===== src/rtl/dff_pipe.sv =====
// ============================================================================
// Module   : dff_pipe
// Purpose  : WIDTH x DEPTH D-flip-flop pipeline with per-stage valid, advance
//            enable, synchronous flush, tap mux and occupancy counter.
// Revision : 1.0 - initial release
// ============================================================================
`default_nettype none

module dff_pipe #(
  parameter int              WIDTH   = 8,
  parameter int              DEPTH   = 4,
  parameter logic [WIDTH-1:0] RST_VAL = '0,
  localparam int             TW      = (DEPTH > 1) ? $clog2(DEPTH) : 1,
  localparam int             CW      = $clog2(DEPTH + 1)
) (
  input  logic             CK,
  input  logic             RN,
  input  logic             EN,
  input  logic             CLR,
  input  logic [WIDTH-1:0] D,
  input  logic             DV,
  input  logic [TW-1:0]    TAP_SEL,
  output logic [WIDTH-1:0] Q,
  output logic             QV,
  output logic [WIDTH-1:0] TAP_Q,
  output logic             TAP_V,
  output logic [CW-1:0]    OCC
);

  logic [WIDTH-1:0] r_data [DEPTH];
  logic             r_vld  [DEPTH];
  logic [CW-1:0]    r_occ;
  logic [CW:0]      w_occ_sum;
  logic [WIDTH-1:0] w_tap_q;
  logic             w_tap_v;

  // One extra bit keeps the +DV/-leaving arithmetic from wrapping at full.
  assign w_occ_sum = {1'b0, r_occ} + {{CW{1'b0}}, DV} - {{CW{1'b0}}, r_vld[DEPTH-1]};

  always_ff @(posedge CK) begin
    if (!RN) begin
      for (int i = 0; i < DEPTH; i++) begin
        r_data[i] <= RST_VAL;
        r_vld[i]  <= 1'b0;
      end
      r_occ <= '0;
    end else if (CLR) begin
      for (int i = 0; i < DEPTH; i++) begin
        r_vld[i] <= 1'b0;
      end
      r_occ <= '0;
    end else if (EN) begin
      r_data[0] <= D;
      r_vld[0]  <= DV;
      for (int i = 1; i < DEPTH; i++) begin
        r_data[i] <= r_data[i-1];
        r_vld[i]  <= r_vld[i-1];
      end
      r_occ <= w_occ_sum[CW-1:0];
    end
  end

  // Out-of-range selects fall through to the zero defaults.
  always_comb begin
    w_tap_q = '0;
    w_tap_v = 1'b0;
    for (int i = 0; i < DEPTH; i++) begin
      if (TAP_SEL == TW'(i)) begin
        w_tap_q = r_data[i];
        w_tap_v = r_vld[i];
      end
    end
  end

  assign Q     = r_data[DEPTH-1];
  assign QV    = r_vld[DEPTH-1];
  assign TAP_Q = w_tap_q;
  assign TAP_V = w_tap_v;
  assign OCC   = r_occ;

endmodule

`default_nettype wire


===== config.mk =====
export PLATFORM = asap7
export DESIGN_NAME = dff_pipe
export DESIGN_NICKNAME = d
export VERILOG_FILES = /design/src/rtl/dff_pipe.sv
export SDC_FILE = /design/constraint.sdc
export NUM_CORES = 1
export LEC_CHECK = 0
export BUFFER_PORTS_ARGS = -buffer_cell BUFx2_ASAP7_75t_R
export CAP_MARGIN = 20
export CORE_MARGIN = 3
export CORE_UTILIZATION = 35
export CORNER = TC
export DETAILED_ROUTE_END_ITERATION = 6
export GPL_TIMING_DRIVEN = 0
export PLACE_DENSITY_LB_ADDON = 0.12
export SLEW_MARGIN = 40
export SYNTH_ARGS = -nofsm -noshare
export SYNTH_HDL_FRONTEND = slang
export SYNTH_SLANG_ARGS = --single-unit

===== constraint.sdc =====
# times in ps, capacitances in fF
create_clock -name CK -period 250 [get_ports CK]
set_input_delay 25 -clock CK [delete_from_list [all_inputs] [get_ports CK]]
set_output_delay 25 -clock CK [all_outputs]
set_load 3 [all_outputs]

* Yosys cells after proc, flatten, opt, wreduce, memory -nomap -nowiden
Memories as Yosys holds them, arrays and structs flattened. Cells that the tools add are included.
Storage, ports and cells: flip-flop bits (word level) 3, RAM bits 36, bits of input ports 15, output and inout bits 21, word-level logic and storage cells 51, memories 2
Cells by class: add/sub/neg operators 2, eq/ne operators 3, muxes and demuxes 28, bitwise operators 13, reductions and logical operators 2
Memories:
- r_data | depth 4, width 8, read ports 4, clocked after Yosys merged registers in 0, wr ports 4, line 30 | logic [WIDTH-1:0] r_data [DEPTH];
- r_vld | depth 4, width 1, read ports 4, clocked after Yosys merged registers in 0, wr ports 4, line 31 | logic r_vld [DEPTH];
Operators by type and width (count):
- $mux 8 | 8
- $mux 1 | 20
- $or 1x1->1 | 12
- $eq 2x2->1 const B | 2
- $add 3x1->3 | 1
- $sub 3x1->3 | 1
- $eq 2x1->1 const B | 1
- $logic_not 2->1 | 1
- $reduce_or 2->1 | 1
- $not 1->1 | 1

* Depth between registers and ports, before layout
Gate-level depths: netlist of run 1.
depth after elaboration 5, mapped depth 6, gate-level depth less buffers 6

* Worst setup path after synthesis of run 1
OpenSTA, ideal clock, no wires.
kind register to register, start point memory r_vld[3], end point register r_occ[2], in the netlist OCC[2], arrival 221.0 ps, data required time 232.5 ps, setup slack 11.6 ps, stages on the path, launching flop included 7, path buffers 0, clock period less this slack 238.4 ps, path through DFFHQNx1 > INVx1 > NAND2x1 > FAx1 > XNOR2x2 > AND3x1 > OA21x2
RTL lines:
- start, declared | line 31
- end signal, assigned | line 59 | r_occ <= w_occ_sum[CW-1:0];
- end, declared | line 32 | logic [CW-1:0] r_occ;

==> out/qor.csv, run 1 <==
metric,value,unit
Num CTS Buffers,5,
Skew-Pair Late Insertion Delay,53,ps
register area share after synthesis,0.394,
CTS tree,done,
Via density,6.34,
fraction of the mapped netlist area in adder cells,0.00707,
worst path required time,293,ps
Max-slew headroom,0.794,
n_diodes,0,
DRT antenna net count,0,
"area leader, netlist",DFFHQNx1,
Residual DRC,0,
Least-Margin Pin Slew,65.9,ps
M2 usage,0.0767,
CP max FO,4,
Simple-Gate Fraction of Synth Area,0.185,
Yosys top cell area share,0.394,
Fill cells,445,
cell depth of the worst hold path,2,
drt wl/cell,2.08,µm
Most Crowded Layer GR,M2,
Mapped Area,28.9,µm²
Final Slew Violations,0,
Pint,0.000266,W
max-cap violations,0,
compound-gate portion of the synthesized area,0.256,
I/O pin count,36,
Total GRT Usage,0.0369,
final hold viol count,0,
CP startpoint,r_vld[3],
Net Switching,0.000109,W
FMAX,4080,MHz
Sw Ratio,0.291,
Die Span Y,15.1,µm
Total Wirelength,706,µm
M3 Use GR,0.0665,
root buffer cell,BUFx2,
share of layout cells above drive strength 1,0.429,
M4 usage,0.0209,
Worst R2R Path Depth,6,
outcome,completed,
Util after Layout,0.436,
Layout Nets,292,
part of the cycle the worst path needs,0.981,
pin count of the biggest net entering global routing,11,
Detail Placement HPWL,504,µm
Placement Rows,32,
M3 wire len,316,µm
M2 WL,277,µm
"Net Count, Synth",248,
Area Growth Syn to Fin,17.6,%
sequential share of power,0.538,
Final Skew,5.15,ps
Clk network pwr share,0.222,
first-pass GRT wire length,1040,µm
CTS H-tree depth,2,
min-delay worst type,input port to flop,
unrepaired setup endpoints after global routing,false,
syn_area_per_cell,0.124,µm²
routed wl M4,73,µm
deepest clock path buffer count,2,
Clock Pin Slew Worst Setup and Hold Paths,35,ps
largest family of logic cells by synthesized area,compound AO/OA/AOI/OAI gates,
Pleak,29.7,nW
Core Region,77.9,µm²
R2R Setup Slk,5,ps
DIE AREA,227,µm²
Iter 0 DRT Violations,80,
worst r2r src,r_vld[3],
Starting Density,0.371,
Logic pwr share,0.240,
post-synthesis xor/xnor area fraction,0.0167,
first drt pass iteration count,4,
final worst path period need,245,ps
YS warnings,1,
register bit total from synthesis,39,
clock tree sinks,39,
setup violators final,0,
vias in the first global route,1966,
Setup Crit Path Kind,flop to flop,
TNS Setup,0,ps
Power Density,11100,mW/mm²
Die Width,15.1,µm
worst vdd rail ir drop,2370,µV
Placer Congestion,0.525,
unique cell type count in the Yosys netlist,19,
hold slack final,10.1,ps
Synth Instances,232,
Via Count,2150,
Port Buf Inserts,32,
global route total overflow,0,
crit path DAT,288,ps
CP startpoint kind,flop,
startpoint of the worst hold path,RN,
CP endpoint kind,flop,
synth top area cells,"DFFHQNx1 (39%), OA211x2 (19%), OR3x1 (9.7%)",
[kinds of logic after synthesis]
family	after synthesis
compound gates	68
simple gates	61
buf+inv	60
flops	39
xor+xnor	3
fa+ha+maj	1
[cell usage after synthesis (all sizes together)]
cell,number
FA,1
AND3,2
AOI21,2
DFFHQN,39
BUF,19
AO21,18
XOR2,1
OA211,46
AND2,3
XNOR2,2
OA21,2
OR3,32
NOR2,9
INV,41
NAND2,15
[path summary, 6_finish.rpt]
check                      end
setup / recovery        OCC[2]
hold / removal    r_data[2][3]
setup reg to reg        OCC[2]
hold reg to reg         OCC[2]
[what timing repair did]
action	4_1_cts	5_1_grt
cloned	0	0
pin swaps	0	1
resized for setup	1	1
endpoints found under the setup margin	1	2
hold buffers	1	1
endpoints found under the hold margin	4	1
setup buffers	0	3
[power groups by stage]
stage / combinational (W) / clock, W / sequential (W)
final: 0.0000903 / 0.0000834 / 0.000202
after global routing: 0.0000954 / 0.0000891 / 0.000202
after CTS: 0.0000903 / 0.0000844 / 0.000202
after detailed placement: 0.0000896 / 0 / 0.000210
after global placement: 0.0000895 / 0 / 0.000210
after floorplan: 0.0000695 / 0 / 0.000210
[through the flow]
stage / instances / power (W) / cell area, µm² / setup WS (ps)
after detailed placement: 328 / 0.000300 / 33.1 / 4.72
after floorplan: 232 / 0.000279 / 28.9 / 11.6
after global routing: 339 / 0.000387 / 33.9 / 0.147
after global placement: 328 / 0.000300 / 33.1 / 4.64
final: 339 / 0.000376 / 33.9 / 4.74
after CTS: 335 / 0.000377 / 33.6 / 0.807
[final cells by class]
cell class              count  area [µm²]  share of cell area
multi-input cells         133        13.4               0.395
repair buffers             37        2.76              0.0812
flip-flops and latches     39        11.4               0.335
plain buffers              19        2.25              0.0662
clock buffers               6       0.437              0.0129
inverters                  41        1.87              0.0550
well taps                  64        1.87              0.0550
[registers in the layout, indices dropped and copies added, names as in the netlist]
register and count:
OCC 3, r_data 32, r_vld 4
[metal layers]
| layer | vias to the layer above | part of all wire |
|---|---|---|
| M7 | - | 0 |
| M6 | 0 | 0 |
| M1 | 867 | - |
| M5 | 0 | 0.055 |
| M2 | 1146 | 0.39 |
| M4 | 27 | 0.10 |
| M3 | 110 | 0.45 |
[critical path, cell delays in order, from the launching register on]
cell	delay [ps]
DFFHQNx1	74
XOR2x2	41
AND2x2	21
FAx1	18
XNOR2x2	36
AND3x1	25
OA21x2	21
[placed cells by master, fill, tap and decap left out]
cell type,n
AND2x2,3
AND3x1,2
AO21x1,18
AOI21x1,2
BUFx12f,4
BUFx2,51
BUFx3,5
BUFx4f,2
DFFHQNx1,39
FAx1,1
INVx1,39
INVx2,1
INVx5,1
NAND2x1,15
NOR2x1,9
OA211x2,46
OA21x2,2
OR3x1,32
XNOR2x2,2
XOR2x2,1
Note: power is estimated with default switching activity, not from simulation.
==> inputs of run 2 (changes only) <==
--- a/config.mk
+++ b/config.mk
@@ -12,6 +12,7 @@
 export CORNER = TC
 export DETAILED_ROUTE_END_ITERATION = 6
 export GPL_TIMING_DRIVEN = 0
+export HOLD_SLACK_MARGIN = 12.0
 export PLACE_DENSITY_LB_ADDON = 0.12
 export SLEW_MARGIN = 40
 export SYNTH_ARGS = -nofsm -noshare
==> out/qor.csv, run 2 (synthesis gave the netlist of run 1 again) <==
metric,value,unit,change
Area Growth Syn to Fin,17.8,%,
"commonest cells after routing, fill and taps aside","BUFx2 (52), OA211x2 (46), DFFHQNx1 (39), INVx1 (39), OR3x1 (32)",,
final hold viol count,0,,unchanged
DRT antenna net count,0,,unchanged
I/O pin count,36,,unchanged
first drt pass iteration count,4,,unchanged
Worst R2R Path Depth,6,,unchanged
Placer Congestion,0.525,,unchanged
M3 Use GR,0.0672,,+0.000652
placed cell count,328,,unchanged
sequential share of power,0.539,,about the same
drt wl/cell,2.05,µm,-1.4%
outcome,completed,,
Total GRT Usage,0.0368,,-0.0000596
vias in the first global route,1971,,+0.25%
Placed Area,33.1,µm²,unchanged
TNS Setup,0,ps,unchanged
DIE AREA,227,µm²,unchanged
"commonest non-fill, non-tap cell in the layout",BUFx2,,
Net Switching,0.000108,W,-1.1%
R2R Setup Slk,5,ps,about the same
n_diodes,0,,unchanged
Core Region,77.9,µm²,unchanged
Via Count,2139,,-0.51%
Power Density,11000,mW/mm²,-0.47%
Finished Layout Cells,340,,+0.29%
Num CTS Buffers,5,,unchanged
worst path required time,293,ps,about the same
Most Crowded Layer GR,M2,,
CP startpoint kind,flop,,
Sw Ratio,0.289,,-0.00240
WHS Endpoint,r_data[0][3],,
Setup Crit Path Kind,flop to flop,,
max-cap violations,0,,unchanged
Iter 0 DRT Violations,86,,+7.5%
Via density,6.29,,-0.80%
Pleak,29.8,nW,+0.23%
M4 usage,0.0209,,unchanged
setup violators final,0,,unchanged
crit path DAT,288,ps,about the same
Fill cells,445,,unchanged
global route total overflow,0,,unchanged
Final Skew,4.02,ps,-1.13 ps
Clock Pin Slew Worst Setup and Hold Paths,35,ps,about the same
CP endpoint kind,flop,,
reg2reg end,OCC[2],,
worst r2r src,r_vld[3],,
FMAX,4070,MHz,about the same
CP max FO,4,,unchanged
deepest clock path buffer count,2,,unchanged
Detail Placement HPWL,504,µm,unchanged
cell depth of the worst hold path,3,,+1
pin count of the biggest net entering global routing,11,,unchanged
share of layout cells above drive strength 1,0.431,,+0.00207
Biggest register,r_data,,
root buffer cell,BUFx2,,
M2 usage,0.0756,,-0.00105
clock tree sinks,39,,unchanged
Logic pwr share,0.241,,about the same
min-delay worst type,input port to flop,,
CP cell instances,XOR2x2 > AND2x2 > FAx1 > XNOR2x2 > AND3x1 > OA21x2,,
worst vdd rail ir drop,2270,µV,-4.0%
Final Instance Area,34.0,µm²,+0.21%
Place WS,4.72,ps,unchanged
Crit-path slowest cell,DFFHQNx1,,
Power Total,0.000375,W,-0.26%
Total Wirelength,698,µm,-1.1%
Port Buf Inserts,32,,unchanged
Die Width,15.1,µm,unchanged
flip-flop count of the largest register after layout,32,,unchanged
setup ws final,4.51,ps,-0.234 ps
part of the cycle the worst path needs,0.982,,about the same
Layout Nets,293,,+0.34%
first-pass GRT wire length,1040,µm,unchanged
Final Slew Violations,0,,unchanged
Die Span Y,15.1,µm,unchanged
unrepaired setup endpoints after global routing,false,,
CTS tree,done,,
final worst path period need,245,ps,+0.234 ps
Placement Rows,32,,unchanged
Worst path max stage delay,74,ps,about the same
Least-Margin Pin Slew,66.3,ps,+0.342 ps
Starting Density,0.371,,unchanged
startpoint of the worst hold path,D[3],,
CTS H-tree depth,2,,unchanged
Max-slew headroom,0.793,,-0.00107
Clk network pwr share,0.219,,-0.003
Bufs and invs on worst path,0,,unchanged
cell family with most CP delay,XOR/XNOR gates,,
Pint,0.000266,W,about the same
Skew-Pair Late Insertion Delay,53,ps,about the same
Residual DRC,0,,unchanged
-- run 2: cell count changes in the layout (fill, tap and decap cells not counted), sizes merged --
| cell | previous run | this run |
|---|---|---|
| BUF | 62 | 63 |
-- run 2: worst max-delay path by stage --
stage                         from  endpoint  depth (start not counted)
after global routing      r_vld[3]    OCC[2]                          6
after floorplan           r_vld[3]    OCC[2]                          6
after detailed placement    OCC[0]    OCC[2]                          6
final                     r_vld[3]    OCC[2]                          6
after global placement      OCC[0]    OCC[2]                          6
after CTS                 r_vld[3]    OCC[2]                          6
-- run 2: power groups by stage --
stage | clock (W) | combinational [W] | sequential (W)
after floorplan | 0 | 0.0000695 | 0.000210
after global placement | 0 | 0.0000895 | 0.000210
after detailed placement | 0 | 0.0000896 | 0.000210
after CTS | 0.0000844 | 0.0000909 | 0.000202
after global routing | 0.0000891 | 0.0000956 | 0.000202
final | 0.0000822 | 0.0000905 | 0.000202
-- run 2: through the flow --
stage / util / hold WS [ps]
final: 0.437 / 18.8
after global routing: 0.437 / 15.2
after CTS: 0.433 / 17.5
after detailed placement: 0.424 / 62.9
after global placement: 0.424 / 63.1
after floorplan: - / 44.1
-- run 2: layout make-up --
| cell class | count | area (µm²) | area share |
|---|---|---|---|
| multi-input combinational | 133 | 13.4 | 0.394 |
| buffer | 19 | 2.25 | 0.0660 |
| tap | 64 | 1.87 | 0.0549 |
| inverter | 41 | 1.87 | 0.0549 |
| timing repair buffer | 38 | 2.83 | 0.0832 |
| sequential | 39 | 11.4 | 0.334 |
| clock buffer | 6 | 0.437 | 0.0129 |
-- run 2: timing repair --
item                                   CTS  global route
gates resized for setup                  1             1
setup endpoints to repair                1             2
pin swaps                                0             1
hold buffers                             3             0
endpoints found under the hold margin    7             0
setup buffers                            0             3
-- run 2: layer usage --
| layer | up-vias | wire, µm | part of all wire |
|---|---|---|---|
| M2 | 1140 | 271 | 0.39 |
| M5 | 0 | 39 | 0.056 |
| M6 | 0 | 0 | 0 |
| M7 | - | 0 | 0 |
| M4 | 29 | 71 | 0.10 |
| M1 | 869 | - | - |
| M3 | 101 | 315 | 0.45 |
-- run 2: tightest hold or removal path, cell delays in order --
cell and delay, ps:
BUFx2 13, OR3x1 12, OA211x2 21
==> inputs of run 3 (changes only) <==
==> constraint.sdc (replaced) <==
# times in ps, capacitances in fF
create_clock -name CK -period 250 [get_ports CK]
set_input_delay 12.5 -clock CK [delete_from_list [all_inputs] [get_ports CK]]
set_output_delay 12.5 -clock CK [all_outputs]
set_load 3 [all_outputs]
==> out/qor.csv, run 3 (synthesis gave the netlist of run 1 again) <==
metric,value,unit,change
worst path required time,293,ps,about the same
Core Region,77.9,µm²,unchanged
Starting Density,0.371,,unchanged
Placement Rows,32,,unchanged
max-cap violations,0,,unchanged
Detail Placement HPWL,504,µm,unchanged
FMAX,4090,MHz,+0.35%
Iter 0 DRT Violations,93,,+8.1%
Final Instance Area,34.8,µm²,+2.4%
Setup Crit Path Kind,flop to flop,,
TNS Setup,0,ps,unchanged
Final Skew,4.32,ps,+0.305 ps
routed wl M4,74,µm,+4.2%
Resized Gates After CTS,0,,-1
CTS H-tree depth,2,,unchanged
crit path DAT,288,ps,about the same
CP startpoint kind,flop,,
vias in the first global route,2033,,+3.1%
Max-slew headroom,0.794,,+0.00157
Placer Congestion,0.525,,unchanged
Power Density,10900,mW/mm²,-1.4%
CP endpoint kind,flop,,
part of the cycle the worst path needs,0.979,,-0.00338
Power Total,0.000378,W,+1.0%
final worst path period need,245,ps,-0.846 ps
Skew-Pair Late Insertion Delay,53,ps,about the same
Placed Area,33.1,µm²,unchanged
pin count of the biggest net entering global routing,11,,unchanged
unrepaired setup endpoints after global routing,false,,
Num CTS Buffers,5,,unchanged
clock tree sinks,39,,unchanged
Fill cells,458,,+2.9%
M3 wire len,327,µm,+3.8%
Die Span Y,15.1,µm,unchanged
CP max FO,4,,unchanged
DRT antenna net count,0,,unchanged
flip-flop count of the largest register after layout,32,,unchanged
outcome,completed,,
CTS tree,done,,
Layout Nets,305,,+4.1%
Residual DRC,0,,unchanged
Biggest register,r_data,,
Via Count,2222,,+3.9%
Pleak,30.5,nW,+2.4%
Die Width,15.1,µm,unchanged
Least-Margin Pin Slew,65.8,ps,-0.503 ps
Port Buf Inserts,32,,unchanged
worst vdd rail ir drop,2300,µV,+1.1%
root buffer cell,BUFx2,,
Clock Pin Slew Worst Setup and Hold Paths,35,ps,about the same
Area Growth Syn to Fin,20.7,%,
"commonest cells after routing, fill and taps aside","BUFx2 (66), OA211x2 (46), INVx1 (40)",,
Via density,6.31,,+0.34%
setup violators final,0,,unchanged
Final Slew Violations,0,,unchanged
share of layout cells above drive strength 1,0.451,,+0.0202
deepest clock path buffer count,2,,unchanged
n_diodes,0,,unchanged
M2 WL,274,µm,+1.1%
"commonest non-fill, non-tap cell in the layout",BUFx2,,
first-pass GRT wire length,1060,µm,+1.6%
Total GRT Usage,0.0373,,+0.000506
global route total overflow,0,,unchanged
Total Wirelength,711,µm,+1.9%
min-delay worst type,input port to flop,,
first drt pass iteration count,4,,unchanged
I/O pin count,36,,unchanged
DIE AREA,227,µm²,unchanged
final hold viol count,0,,unchanged
drt wl/cell,2.02,µm,-1.6%
==> run 3: changes by cell type in the layout (fill, tap and decap cells not counted) <==
| cell | before | now |
|---|---|---|
| INVx1 | 39 | 40 |
| BUFx3 | 5 | 3 |
| INVx2 | 1 | 0 |
| BUFx2 | 52 | 66 |
==> run 3: cell type report <==
cell class              count  area [µm²]  share of cell area
repair buffers             50        3.67               0.105
inverters                  41        1.85              0.0531
well taps                  64        1.87              0.0536
flip-flops and latches     39        11.4               0.326
clock buffers               6       0.437              0.0126
multi-input cells         133        13.4               0.385
plain buffers              19        2.25              0.0644
==> run 3: per-stage QoR <==
stage | cells | hold slack (ps) | utilization | setup slack [ps]
2_1_floorplan | 232 | 31.6 | - | 11.6
3_3_place_gp | 328 | 50.6 | 0.424 | 4.64
3_5_place_dp | 328 | 50.4 | 0.424 | 4.72
4_1_cts | 350 | 12.6 | 0.445 | 0.979
5_1_grt | 352 | 12.2 | 0.447 | 0.441
6_report | 352 | 12.8 | 0.447 | 5.35
==> run 3: routing by layer <==
| metal | GRT usage | part of all wire |
|---|---|---|
| M2 | 0.0770 | 0.39 |
| M3 | 0.0695 | 0.46 |
| M4 | 0.0210 | 0.10 |
| M5 | 0.0151 | 0.046 |
| M6 | 0 | 0 |
| M7 | 0 | 0 |
==> run 3: worst max-delay path, stage by stage (launching register included) <==
cell and delay [ps]:
DFFHQNx1 72, XOR2x2 42, AND2x2 21, FAx1 18, XNOR2x2 36, AND3x1 25
OA21x2 21
==> run 3: repair_timing <==
| action | in CTS | in global routing |
|---|---|---|
| hold buffers | 16 | 0 |
| endpoints found under the setup margin | 0 | 1 |
| hold endpoints to repair | 15 | 0 |
| setup buffers | 0 | 2 |
==> run 3: path summary, 6_finish.rpt <==
check,start,cells past startpoint,slack (ps),end
worst max-delay path,r_vld[3],6,5,OCC[2]
worst min-delay path,CLR,4,13,OCC[2]
worst max register to register,r_vld[3],6,5,OCC[2]
worst min register to register,OCC[2],2,76,OCC[2]
==> run 3: report_power, final <==
group / switching [W] / leakage, nW / internal, W
logic: 0.0000456 / 21.3 / 0.0000478
clock network: 0.0000586 / 0.409 / 0.0000246
registers: 0.00000578 / 8.75 / 0.000196
total: 0.000110 / 30.5 / 0.000268
